$ cat config.mk
export PLATFORM = asap7
export DESIGN_NAME = alu4_rr_scheduler
export DESIGN_NICKNAME = d
export VERILOG_FILES = /design/src/rtl/alu4_pkg.sv /design/src/rtl/alu4_rr_arbiter.sv /design/src/rtl/alu4_rr_scheduler.sv
export SDC_FILE = /design/constraint.sdc
export NUM_CORES = 1
export LEC_CHECK = 0
export BUFFER_PORTS_ARGS = -buffer_cell BUFx2_ASAP7_75t_R
export CAP_MARGIN = 5
export CORE_ASPECT_RATIO = 0.5
export CORE_MARGIN = 1
export CORE_UTILIZATION = 55
export CORNER = TC
export CTS_CLUSTER_SIZE = 24
export DETAILED_ROUTE_END_ITERATION = 10
export PLACE_DENSITY = 0.87
export SETUP_SLACK_MARGIN = 2.0
export SLEW_MARGIN = 5
export SYNTH_ARGS = -nofsm -noshare
export SYNTH_HDL_FRONTEND = slang
export SYNTH_SLANG_ARGS = --single-unit
$ cat constraint.sdc
# times in ps, capacitances in fF
create_clock -name clk -period 410 [get_ports clk]
set_input_delay 41 -clock clk [delete_from_list [all_inputs] [get_ports clk]]
set_output_delay 41 -clock clk [all_outputs]
set_load 1 [all_outputs]
$ cat src/rtl/alu4_pkg.sv
// Shared definitions for the round-robin ALU scheduler.
// Contents: operand/result widths, opcode encodings, FSM state type,
// the per-lane command payload, and helpers for illegal-op handling.
package alu4_pkg;

    localparam int unsigned OPW = 4;
    localparam int unsigned DW  = 4;
    localparam int unsigned RW  = 8;

    localparam logic [OPW-1:0] OP_ADD = 4'h0;
    localparam logic [OPW-1:0] OP_SUB = 4'h1;
    localparam logic [OPW-1:0] OP_MUL = 4'h2;
    localparam logic [OPW-1:0] OP_DIV = 4'h3;
    localparam logic [OPW-1:0] OP_AND = 4'h4;
    localparam logic [OPW-1:0] OP_OR  = 4'h5;
    localparam logic [OPW-1:0] OP_XOR = 4'h6;
    localparam logic [OPW-1:0] OP_SHL = 4'h7;
    localparam logic [OPW-1:0] OP_SHR = 4'h8;
    localparam logic [OPW-1:0] OP_MIN = 4'h9;
    localparam logic [OPW-1:0] OP_LT  = 4'hA;
    localparam logic [OPW-1:0] OP_EQ  = 4'hB;
    localparam logic [OPW-1:0] OP_GT  = 4'hC;

    typedef enum logic [1:0] {
        ST_IDLE = 2'd0,
        ST_EXEC = 2'd1,
        ST_RESP = 2'd2
    } state_t;

    // One requester's operation as presented on its lane.
    typedef struct packed {
        logic [OPW-1:0] op;
        logic [DW-1:0]  a;
        logic [DW-1:0]  b;
    } alu_cmd_t;

    // Opcodes above OP_GT are undefined; divide by zero is rejected.
    function automatic logic is_legal(input logic [OPW-1:0] op, input logic [DW-1:0] b);
        return (op <= OP_GT) && !((op == OP_DIV) && (b == DW'(0)));
    endfunction

    // Result byte reported for a rejected operation.
    function automatic logic [RW-1:0] err_data(input logic [OPW-1:0] op);
        return (op == OP_DIV) ? 8'hFF : 8'h00;
    endfunction

endpackage

$ cat src/rtl/alu4_rr_arbiter.sv
// Combinational round-robin picker.
// Ports:
//   valid  in   NREQ  lanes requesting
//   ptr    in   IDW   lane with highest priority this cycle
//   grant  out  NREQ  one-hot grant (all zero when nothing valid)
//   index  out  IDW   index of the granted lane
//   found  out  1     a lane was granted
module alu4_rr_arbiter
    import alu4_pkg::*;
#(
    parameter int unsigned NREQ = 2,
    parameter int unsigned IDW  = 1
) (
    input  logic [NREQ-1:0] valid,
    input  logic [IDW-1:0]  ptr,
    output logic [NREQ-1:0] grant,
    output logic [IDW-1:0]  index,
    output logic            found
);

    logic [IDW-1:0] lane;

    // Walk lanes from ptr upward with wraparound; first valid lane wins.
    always_comb begin
        grant = '0;
        index = '0;
        found = 1'b0;
        lane  = '0;
        for (int unsigned k = 0; k < NREQ; k++) begin
            lane = IDW'((32'(ptr) + k) % NREQ);
            if (!found && valid[lane]) begin
                found       = 1'b1;
                grant[lane] = 1'b1;
                index       = lane;
            end
        end
    end

endmodule

$ cat src/rtl/alu4_rr_scheduler.sv
// Shares one 4-bit ALU among NREQ requesters with round-robin arbitration.
// Legal operations are latched onto the ALU inputs and the result sampled
// ALU_LAT cycles later; illegal operations are answered directly with an
// error response and never disturb the ALU inputs.
// Ports:
//   clk, rst    clock, synchronous active-high reset
//   req_valid   in   NREQ    lane has an operation pending
//   req_ready   out  NREQ    one-hot grant (combinational, IDLE only)
//   req_op/a/b  in   4*NREQ  per-lane opcode / operands, lane i at [4i+3:4i]
//   alu_op/a/b  out  4       ALU inputs, change only on a legal transfer
//   alu_result  in   8       ALU output
//   rsp_valid   out  1       response available
//   rsp_ready   in   1       consumer accepts response
//   rsp_id      out  IDW     owning lane
//   rsp_data    out  8       result byte
//   rsp_err     out  1       illegal operation
module alu4_rr_scheduler
    import alu4_pkg::*;
#(
    parameter int unsigned NREQ    = 2,
    parameter int unsigned ALU_LAT = 1,
    localparam int unsigned IDW    = (NREQ > 1) ? $clog2(NREQ) : 1
) (
    input  logic                clk,
    input  logic                rst,
    input  logic [NREQ-1:0]     req_valid,
    output logic [NREQ-1:0]     req_ready,
    input  logic [OPW*NREQ-1:0] req_op,
    input  logic [DW*NREQ-1:0]  req_a,
    input  logic [DW*NREQ-1:0]  req_b,
    output logic [OPW-1:0]      alu_op,
    output logic [DW-1:0]       alu_a,
    output logic [DW-1:0]       alu_b,
    input  logic [RW-1:0]       alu_result,
    output logic                rsp_valid,
    input  logic                rsp_ready,
    output logic [IDW-1:0]      rsp_id,
    output logic [RW-1:0]       rsp_data,
    output logic                rsp_err
);

    localparam int unsigned      CNTW     = 3;
    localparam logic [CNTW-1:0]  CNT_LAST = CNTW'(ALU_LAT - 1);
    localparam logic [IDW-1:0]   ID_LAST  = IDW'(NREQ - 1);

    state_t          state;
    state_t          state_next;
    logic [CNTW-1:0] cnt;
    logic [CNTW-1:0] cnt_next;
    logic [IDW-1:0]  rr_ptr;

    logic [NREQ-1:0] grant;
    logic [IDW-1:0]  win_id;
    logic            win_any;
    alu_cmd_t        lane_cmd [NREQ];
    alu_cmd_t        win_cmd;
    logic            win_legal;

    logic            xfer;
    logic            xfer_legal;
    logic            capture;

    // Unpack flat lane buses into per-lane commands.
    for (genvar i = 0; i < NREQ; i++) begin : g_lane
        assign lane_cmd[i] = {req_op[OPW*i +: OPW], req_a[DW*i +: DW], req_b[DW*i +: DW]};
    end

    alu4_rr_arbiter #(
        .NREQ (NREQ),
        .IDW  (IDW)
    ) u_arb (
        .valid (req_valid),
        .ptr   (rr_ptr),
        .grant (grant),
        .index (win_id),
        .found (win_any)
    );

    assign win_cmd   = lane_cmd[win_id];
    assign win_legal = is_legal(win_cmd.op, win_cmd.b);

    // State register.
    always_ff @(posedge clk) begin
        if (rst) begin
            state <= ST_IDLE;
            cnt   <= '0;
        end else begin
            state <= state_next;
            cnt   <= cnt_next;
        end
    end

    // Next state, grant and datapath load strobes.
    always_comb begin
        state_next = state;
        cnt_next   = cnt;
        req_ready  = '0;
        xfer       = 1'b0;
        xfer_legal = 1'b0;
        capture    = 1'b0;
        case (state)
            ST_IDLE: begin
                req_ready = grant;
                // grant only ever lands on a valid lane, so any grant is a transfer
                if (win_any) begin
                    xfer = 1'b1;
                    if (win_legal) begin
                        xfer_legal = 1'b1;
                        cnt_next   = '0;
                        state_next = ST_EXEC;
                    end else begin
                        state_next = ST_RESP;
                    end
                end
            end
            ST_EXEC: begin
                cnt_next = cnt + CNTW'(1);
                if (cnt == CNT_LAST) begin
                    capture    = 1'b1;
                    state_next = ST_RESP;
                end
            end
            ST_RESP: begin
                if (rsp_ready) begin
                    state_next = ST_IDLE;
                end
            end
            default: begin
                state_next = ST_IDLE;
            end
        endcase
    end

    // Pointer, ALU input latch and response registers.
    always_ff @(posedge clk) begin
        if (rst) begin
            rr_ptr    <= '0;
            alu_op    <= '0;
            alu_a     <= '0;
            alu_b     <= '0;
            rsp_valid <= 1'b0;
            rsp_id    <= '0;
            rsp_data  <= '0;
            rsp_err   <= 1'b0;
        end else begin
            rsp_valid <= (state_next == ST_RESP);
            if (xfer) begin
                rr_ptr <= (win_id == ID_LAST) ? '0 : win_id + IDW'(1);
                rsp_id <= win_id;
                if (!win_legal) begin
                    rsp_data <= err_data(win_cmd.op);
                    rsp_err  <= 1'b1;
                end
            end
            if (xfer_legal) begin
                alu_op <= win_cmd.op;
                alu_a  <= win_cmd.a;
                alu_b  <= win_cmd.b;
            end
            if (capture) begin
                rsp_data <= alu_result;
                rsp_err  <= 1'b0;
            end
        end
    end

endmodule

# Word-level counts from Yosys, hierarchy flattened
# Cells that the tools add are included.
dict set report word_totals {
  out_inout_bits 25
  inputBits 37
  regBits 29
  word_cells 83
}
dict set report op_classes {
  magnitude_cmp 6
  n_reduce_logical 16
  n_mux 38
  n_addsub 3
  bitwise_logic 3
  eq_ne 7
}
# cell n
set op_table {}
lappend op_table {{12-bit two-way mux} 3}
lappend op_table {{8-bit two-way mux} 4}
lappend op_table {{1-bit two-way mux} 18}
lappend op_table {{2-bit two-way mux} 7}
lappend op_table {{3-bit two-way mux} 2}
lappend op_table {{2-bit one-hot mux with 3 select lines} 1}
lappend op_table {{3-bit one-hot mux with 2 select lines} 1}
lappend op_table {{1-bit logical AND} 5}
lappend op_table {{2-bit == test, second input constant} 2}
lappend op_table {{4-bit by 2-bit == test with 1-bit output, second input constant} 1}
lappend op_table {{4-bit <= comparator, second input constant} 1}
lappend op_table {{4-bit logical NOT} 1}
lappend op_table {{1-bit by 2-bit less-than comparator with 1-bit output, second input constant} 2}
lappend op_table {{2-bit by 1-bit != test with 1-bit output, second input constant} 2}
lappend op_table {{2-bit AND reduction} 2}
lappend op_table {{2-bit nonzero test} 2}
lappend op_table {{3-bit by 1-bit adder with 3-bit output, second input constant} 1}
lappend op_table {{3-bit logical NOT} 1}
lappend op_table {{3-bit AND reduction} 1}
lappend op_table {{1-bit adder, second input constant} 2}
lappend op_table {{1-bit demux with 1-bit select} 2}
lappend op_table {{2-bit by 1-bit == test with 1-bit output, second input constant} 1}
lappend op_table {{1-bit >= comparator, second input constant} 2}
lappend op_table {{2-bit >= comparator, second input constant} 1}
lappend op_table {{7 further kinds} 8}

# Logic depth before layout (Yosys ltp)
# Gate-level depths: netlist of run 1.
dict set report logic_depth {
  depth_word 18
  depth_mapped 8
  ltp_nobuf 6
}

# Modules after synthesis
# A second synthesis of run 1 with hierarchy kept.
dict set report hier_totals {
  cells_unflattened 185
  hier_area_um2 23.590
}
# mod cells_per_inst seq_area_each_um2 instances area_each_um2
set by_module_without_submodules {}
lappend by_module_without_submodules {alu4_rr_scheduler 180 8.165 1 23.124}
lappend by_module_without_submodules {alu4_rr_arbiter 5 0.000 1 0.467}

# Worst setup path after synthesis of run 1
# OpenSTA, ideal clock, no wires.
dict set report synth_path {
  kind {reg2reg}
  from {reg rr_ptr}
  to {reg cnt[2]}
  stages_incl_launch_ff 9
  required_ps 389.5
  period_less_slack_ps 292.3
  n_path_buf 2
  setup_time_ps 20.5
  slack_ps 117.7
  t_arrival_ps 271.8
  path_cell_list {DFFHQNx1 > NAND2x1 > AND2x2 > OR3x1 > OA211x2 > BUFx6f > NAND2x2 > BUFx12f > AND4x2}
}
dict set report synth_via {
  elab_chain_len 16
  word_cells_on_any_way 24
  cone_classes {add/sub: 1; order compare: 1; eq/ne: 3; mux: 11; bitwise: 1; reduce/logical: 7}
}
# item line
set synth_rtl {}
lappend synth_rtl {{from (decl)} alu4_rr_scheduler.sv:50} ;# logic [IDW-1:0] rr_ptr;
lappend synth_rtl {{from (signal assigned)} alu4_rr_scheduler.sv:148} ;# rr_ptr <= (win_id == ID_LAST) ? '0 : win_id + IDW'(1);
lappend synth_rtl {{branches (longest 15 deep; another with 4-bit <= comparator)} n/a}
lappend synth_rtl {{3-bit AND reduction (no source line) *} n/a}
lappend synth_rtl {{to (signal assigned)} alu4_rr_scheduler.sv:89} ;# cnt <= cnt_next;
lappend synth_rtl {{to (decl)} alu4_rr_scheduler.sv:48} ;# logic [CNTW-1:0] cnt;
# Mark *: on every way between the ends. The select of a mux whose other input is x is not followed.
# A chain may end at the register's enable or synchronous reset.

# Worst setup path in the final report of run 1
dict set report layout_path {
  from {reg rr_ptr}
  to {reg alu_a[3]}
}
dict set report layout_via {
  elab_chain_len 17
  word_cells_on_any_way 24
  cone_classes {add/sub: 1; order compare: 1; eq/ne: 1; mux: 14; bitwise: 1; reduce/logical: 6}
}
# item line
set layout_rtl {}
lappend layout_rtl {{branches (longest 17 deep; another with 4-bit <= comparator)} n/a}
lappend layout_rtl {{to (signal assigned)} alu4_rr_scheduler.sv:157} ;# alu_a <= win_cmd.a;
lappend layout_rtl {{to (decl)} alu4_rr_scheduler.sv:32} ;# output logic [DW-1:0] alu_a,
# Several ways; the timed one is not identified. The select of a mux whose other input is x is not followed.

==> metrics, run 1 <==
cts repair resizes 0; Data arrival, critical path just under 400 ps; Reg2Reg Depth 7; share of layout cells above drive strength 1 36.8%; xor/xnor cell area share of the yosys netlist 0%; initial core utilization 58.3%; drt drc 0; largest family of logic cells by synthesized area simple AND/OR/NAND/NOR gates; Multi-input gate area 12.2 um^2; drt pass-1 iters 2; RSZ-0062 raised after global routing no; Total Routing Usage GR between 7 and 8%; Detail Route Antenna Nets 0; Critical Path Sink Type flop; clk_skew approximately 6.3 ps; R2R Path End alu_a[3]; hold path depth 3; setup_tns 0 ps; largest net degree at the start of global routing 17; clock latency on the worst-skew pair 55 ps; distinct cell type count after synthesis 24; Port Buffers 61; Cells after Synth 179; Slew Viols, Final 0; GPL Wtd Cong 0.559; Via Count 1799; synth-to-layout area growth 23.2%; clk sinks 28; DR vias/cell 6.57; Syn Area/Cell 0.127 um^2; Worst-Margin Slew between 100 and 150 ps; dominant cell type by area after synthesis DFFHQNx1; die area 72.6 um^2; mapped cell area 22.7 um^2; HP Class in2reg; clk root buf BUFx2; fin crit share between 80% and 90%; critical path class reg2reg; R2R setup slack 71 ps; slew margin rel. 66.9%; post-synthesis sequential element count 28; Reg-to-Reg Start rr_ptr; leakage 21.3 nW; worst vdd ir approximately 2300 uV; number of buffers created by CTS 3; Hold Path End rsp_data[7]; wire length of the first global-routing pass 748 um; diode count 0; H-tree Lvls 1; drt wl/cell roughly 1.7 um; setup violators final 0; compound-gate portion of the synthesized area 24.6%; Worst EP required between 400 and 500 ps; commonest non-fill, non-tap cell in the layout BUFx2; row cnt 16; Final Critical Period 339 ps; launch point of the worst hold path alu_result[7]; synth top area cells DFFHQNx1 36%, AOI211x1 16%, NAND2x1 10%; final hold vios 0; final WL 465 um; most frequent cells in the layout 70 x BUFx2, 31 x INVx1, 28 x DFFHQNx1; fmax around 2.9 GHz; I/O pin cnt 62; initial drt markers 28; vias in the first global route about 1.7k; worst-path fanout max 16; Max-Cap Viols 0; register area share after synthesis 35.9%; Clock Pin Slew Worst Setup and Hold Paths 51 ps; startpoint types flop; status completed; DIE WIDTH 11.1 um; simple-gate share of the synthesized area 28.9%; syn_nets 216; Seq. cell area a little over 8 um^2; core area 39.0 um^2; # fillers ~220; GRT Residual Overflow 0; fin util 71.8%; post-DP HPWL 357 um; PD cells around 7700 nW/um^2; post-synth top area share 35.9%; CTS tree done; Layout Nets 280; adder-cell share of the synthesized area 0%; Longest Clk Path Bufs 2; synth warn 1; Setup crit start rr_ptr; die height between 6 and 7 um
## worst max-delay path by stage
stage / cells past startpoint / slack (ps) / endpoint
after floorplan: 8 / 118 / cnt[2]
after global routing: 7 / 61 / alu_a[1]
after detailed placement: 7 / 79 / alu_a[2]
after CTS: 7 / 74 / alu_a[1]
after global placement: 7 / 84 / alu_b[3]
final: 7 / 71 / alu_a[3]
## Yosys cell counts
cell type,n
AND2x2,3
AND3x1,6
AND4x1,12
AND4x2,1
AND5x1,1
AO21x1,3
AOI211x1,21
AOI21x1,3
BUFx12f,1
BUFx2,6
BUFx3,2
BUFx6f,1
DFFHQNx1,28
INVx1,31
NAND2x1,27
NAND2x2,1
NOR2x1,10
OA211x2,3
OA21x2,6
OAI21x1,3
OR2x2,2
OR3x1,4
OR4x1,3
OR5x1,1
## metrics by stage
stage	power (mW)	cells	instance area [um^2]	setup WS (ps)	hold WS (ps)
after floorplan	0.163	179	22.7	118	47.5
final	0.215	274	28.0	71.0	1.20
after detailed placement	0.184	264	27.3	78.5	57.9
after global placement	0.183	264	27.3	84.3	57.8
after CTS	0.215	271	27.8	74.5	0.262
after global routing	0.222	274	28.0	61.0	0.117
## flip-flops by register name, summed over array words and instances (netlist names)
signal and cells:
alu_a 4, alu_b 4, alu_op 4, cnt 3, rr_ptr 1, rsp_data 8
rsp_err 1, rsp_id 1, rsp_valid 1, state 1
## where the power goes
part	internal, mW	switching, mW	total, mW
clock network	0.00873	0.0255	0.0343
logic	0.0335	0.0396	0.0731
registers	0.0984	0.00899	0.107
## timing repair
action,4_1_cts,5_1_grt
hold endpoints to repair,3,3
hold buffers,3,3
setup buffers,0,0
## logic make-up (layout without fill, tap and decap cells)
group | count (synthesis) | in the layout
simple gates | 71 | 71
buf+inv | 41 | 104
compound gates | 39 | 39
flops | 28 | 28
## metal layers
| layer | wire (um) | global-route usage, % | share of wire [%] |
|---|---|---|---|
| M2 | 172 | 16.4 | 37 |
| M4 | 47 | 3.29 | 10 |
| M5 | 35 | 3.60 | 7.5 |
| M6 | 0 | 0 | 0 |
| M7 | 0 | 0 | 0 |
| M3 | 209 | 15.8 | 45 |
## final cells by class
class | instances | share of cell area [%]
clock inverters | 1 | 0.261
flip-flops and latches | 28 | 29.2
multi-input cells | 110 | 43.5
inverters | 31 | 4.85
repair buffers | 69 | 18.1
well taps | 32 | 3.34
clock buffers | 3 | 0.782
## critical path: stages, from the launching register on
cell and delay [ps]:
DFFHQNx1 74, NAND2x1 20, AND2x2 47, OR3x1 38, OA211x2 62, NAND2x2 27
BUFx3 39, AOI211x1 26
Power figures use the tool's default switching activity.
==> run 2, diff against run 1 <==
--- a/config.mk
+++ b/config.mk
@@ -9,11 +9,11 @@
 export CAP_MARGIN = 5
 export CORE_ASPECT_RATIO = 0.5
 export CORE_MARGIN = 1
-export CORE_UTILIZATION = 55
+export CORE_UTILIZATION = 46
 export CORNER = TC
 export CTS_CLUSTER_SIZE = 24
 export DETAILED_ROUTE_END_ITERATION = 10
-export PLACE_DENSITY = 0.87
+export PLACE_DENSITY = 0.77
 export SETUP_SLACK_MARGIN = 2.0
 export SLEW_MARGIN = 5
 export SYNTH_ARGS = -nofsm -noshare
==> constraint.sdc (replaced) <==
# times in ps, capacitances in fF
create_clock -name clk -period 290 [get_ports clk]
set_input_delay 29 -clock clk [delete_from_list [all_inputs] [get_ports clk]]
set_output_delay 29 -clock clk [all_outputs]
set_load 1 [all_outputs]
==> metrics, run 2 (synthesis results as in run 1) <==
fin crit share about 96%; H-tree Lvls 1; final hold vios 0; hold path depth 4; Port Buffers 61; diode count 0; Final Critical Period 278 ps; row cnt 18; largest net degree at the start of global routing 17; Clock Pin Slew Worst Setup and Hold Paths 49 ps; fmax 3.59 GHz; clock latency on the worst-skew pair 53 ps; Final Instance Area about 29 um^2; CTS tree done; Inst Count DP 274; worst-path fanout max 13; DR vias/cell about 6.3; share of layout cells above drive strength 1 39.5%; HP Class in2reg; worst vdd ir about 4600 uV; R2R Path End rsp_data[1]; startpoint types flop; leakage 22.9 nW; slew margin rel. 72.6%; Longest Clk Path Bufs 2; Detail Route Antenna Nets 0; setup violators final 0; drt wl/cell 1.63 um; final WL 471 um; Flop pwr share 48.4%; clk sinks 28; critical path class reg2out; Data arrival, critical path 249 ps; fin util 60.8%; pre-CTS setup slack around 16 ps; RSZ-0062 raised after global routing no; Total Routing Usage GR 7.19%; Reg with most FFs rsp_data; number of buffers created by CTS 3; final instance count without filler cells 289; switching share of power 34.0%; Reg-to-Reg Start rr_ptr; initial core utilization a little under half; wire length of the first global-routing pass 790 um; Pint ~0.2 mW; DIE WIDTH 11.9 um; Via Count 1826; Worst EP required about 260 ps; I/O pin cnt 62; Hold Path End rsp_data[5]; Reg2Reg Depth 6; post-layout worst setup margin 11.5 ps; status completed; initial drt markers 27; synth-to-layout area growth 28.6%; vias in the first global route approximately 1.9k; Sw Pwr 0.106 mW; GPL Wtd Cong 0.528; number of flip-flops in the largest register 8; die area 83.2 um^2; PD cells 10600 nW/um^2; Comb pwr share 36.4%; clk_skew 4.97 ps; # fillers 267; commonest non-fill, non-tap cell in the layout BUFx2; launch point of the worst hold path alu_result[5]; die height roughly 7 um; Post-DP Area 28.1 um^2; clk root buf BUFx2; Critical Path Sink Type output pin; most frequent cells in the layout 73 x BUFx2, 31 x INVx1, 28 x DFFHQNx1; Layout Nets 291; Slew Viols, Final 0; core area 48.0 um^2; Max-Cap Viols 0; post-DP HPWL 367 um; drt pass-1 iters 3; R2R setup slack roughly 13 ps; Worst-Margin Slew 87.6 ps; drt drc 0; Setup crit start rr_ptr; GRT Residual Overflow 0; power share of the clock group 15.3%
==> run 2: power by group through the flow <==
stage | Combinational, mW | Clock, mW | Sequential [mW]
floorplan | 0.0768 | 0 | 0.155
global placement | 0.109 | 0 | 0.156
detailed placement | 0.110 | 0 | 0.156
CTS | 0.114 | 0.0482 | 0.151
global route | 0.119 | 0.0514 | 0.152
finish | 0.113 | 0.0476 | 0.150
==> run 2: how the worst max path moves through the flow <==
stage / to
2_1_floorplan: cnt[2]
3_3_place_gp: rsp_data[0]
3_5_place_dp: rsp_data[1]
4_1_cts: req_ready[1]
5_1_grt: req_ready[1]
6_report: req_ready[1]
==> run 2: worst max-delay path, cell delays in order, from the launching register on <==
cell and delay, ps:
DFFHQNx1 64, NAND2x1 25, AND2x4 25, BUFx4f 29, AND3x1 32, BUFx2 21
==> run 2: area by class of cell <==
class	count	area, um^2	area share [%]
Clock inverter	1	0.0729	0.250
Clock buffer	3	0.219	0.749
Sequential cell	28	8.16	27.9
Timing Repair Buffer	80	6.12	21.0
Inverter	31	1.36	4.64
Multi-Input combinational cell	110	12.2	41.9
Tap cell	36	1.05	3.59
==> run 2: metal layers <==
layer	wire length (um)	vias to the layer above	track usage [%]	part of all wire, %
M2	174	921	15.0	37
M3	212	108	14.3	45
M7	0	-	0	0
M6	0	0	0	0
M4	49	43	2.92	10
M5	33	0	3.02	7.0
M1	-	754	-	-
==> run 2: repair_timing <==
| action | 4_1_cts | 5_1_grt |
|---|---|---|
| hold buffers | 9 | 0 |
| endpoints found under the setup margin | 1 | 1 |
| pin swaps | 0 | 1 |
| resized for setup | 1 | 0 |
| hold endpoints to repair | 9 | 0 |
| setup buffers | 1 | 1 |
==> run 2: per-stage QoR <==
| step | setup TNS [ps] | power [mW] | hold slack (ps) |
|---|---|---|---|
| 2_1_floorplan | -1.17 | 0.231 | 35.5 |
| 3_3_place_gp | 0 | 0.265 | 54.0 |
| 3_5_place_dp | 0 | 0.266 | 54.2 |
| 4_1_cts | 0 | 0.312 | 4.56 |
| 5_1_grt | 0 | 0.322 | 2.83 |
| 6_report | 0 | 0.311 | 4.94 |
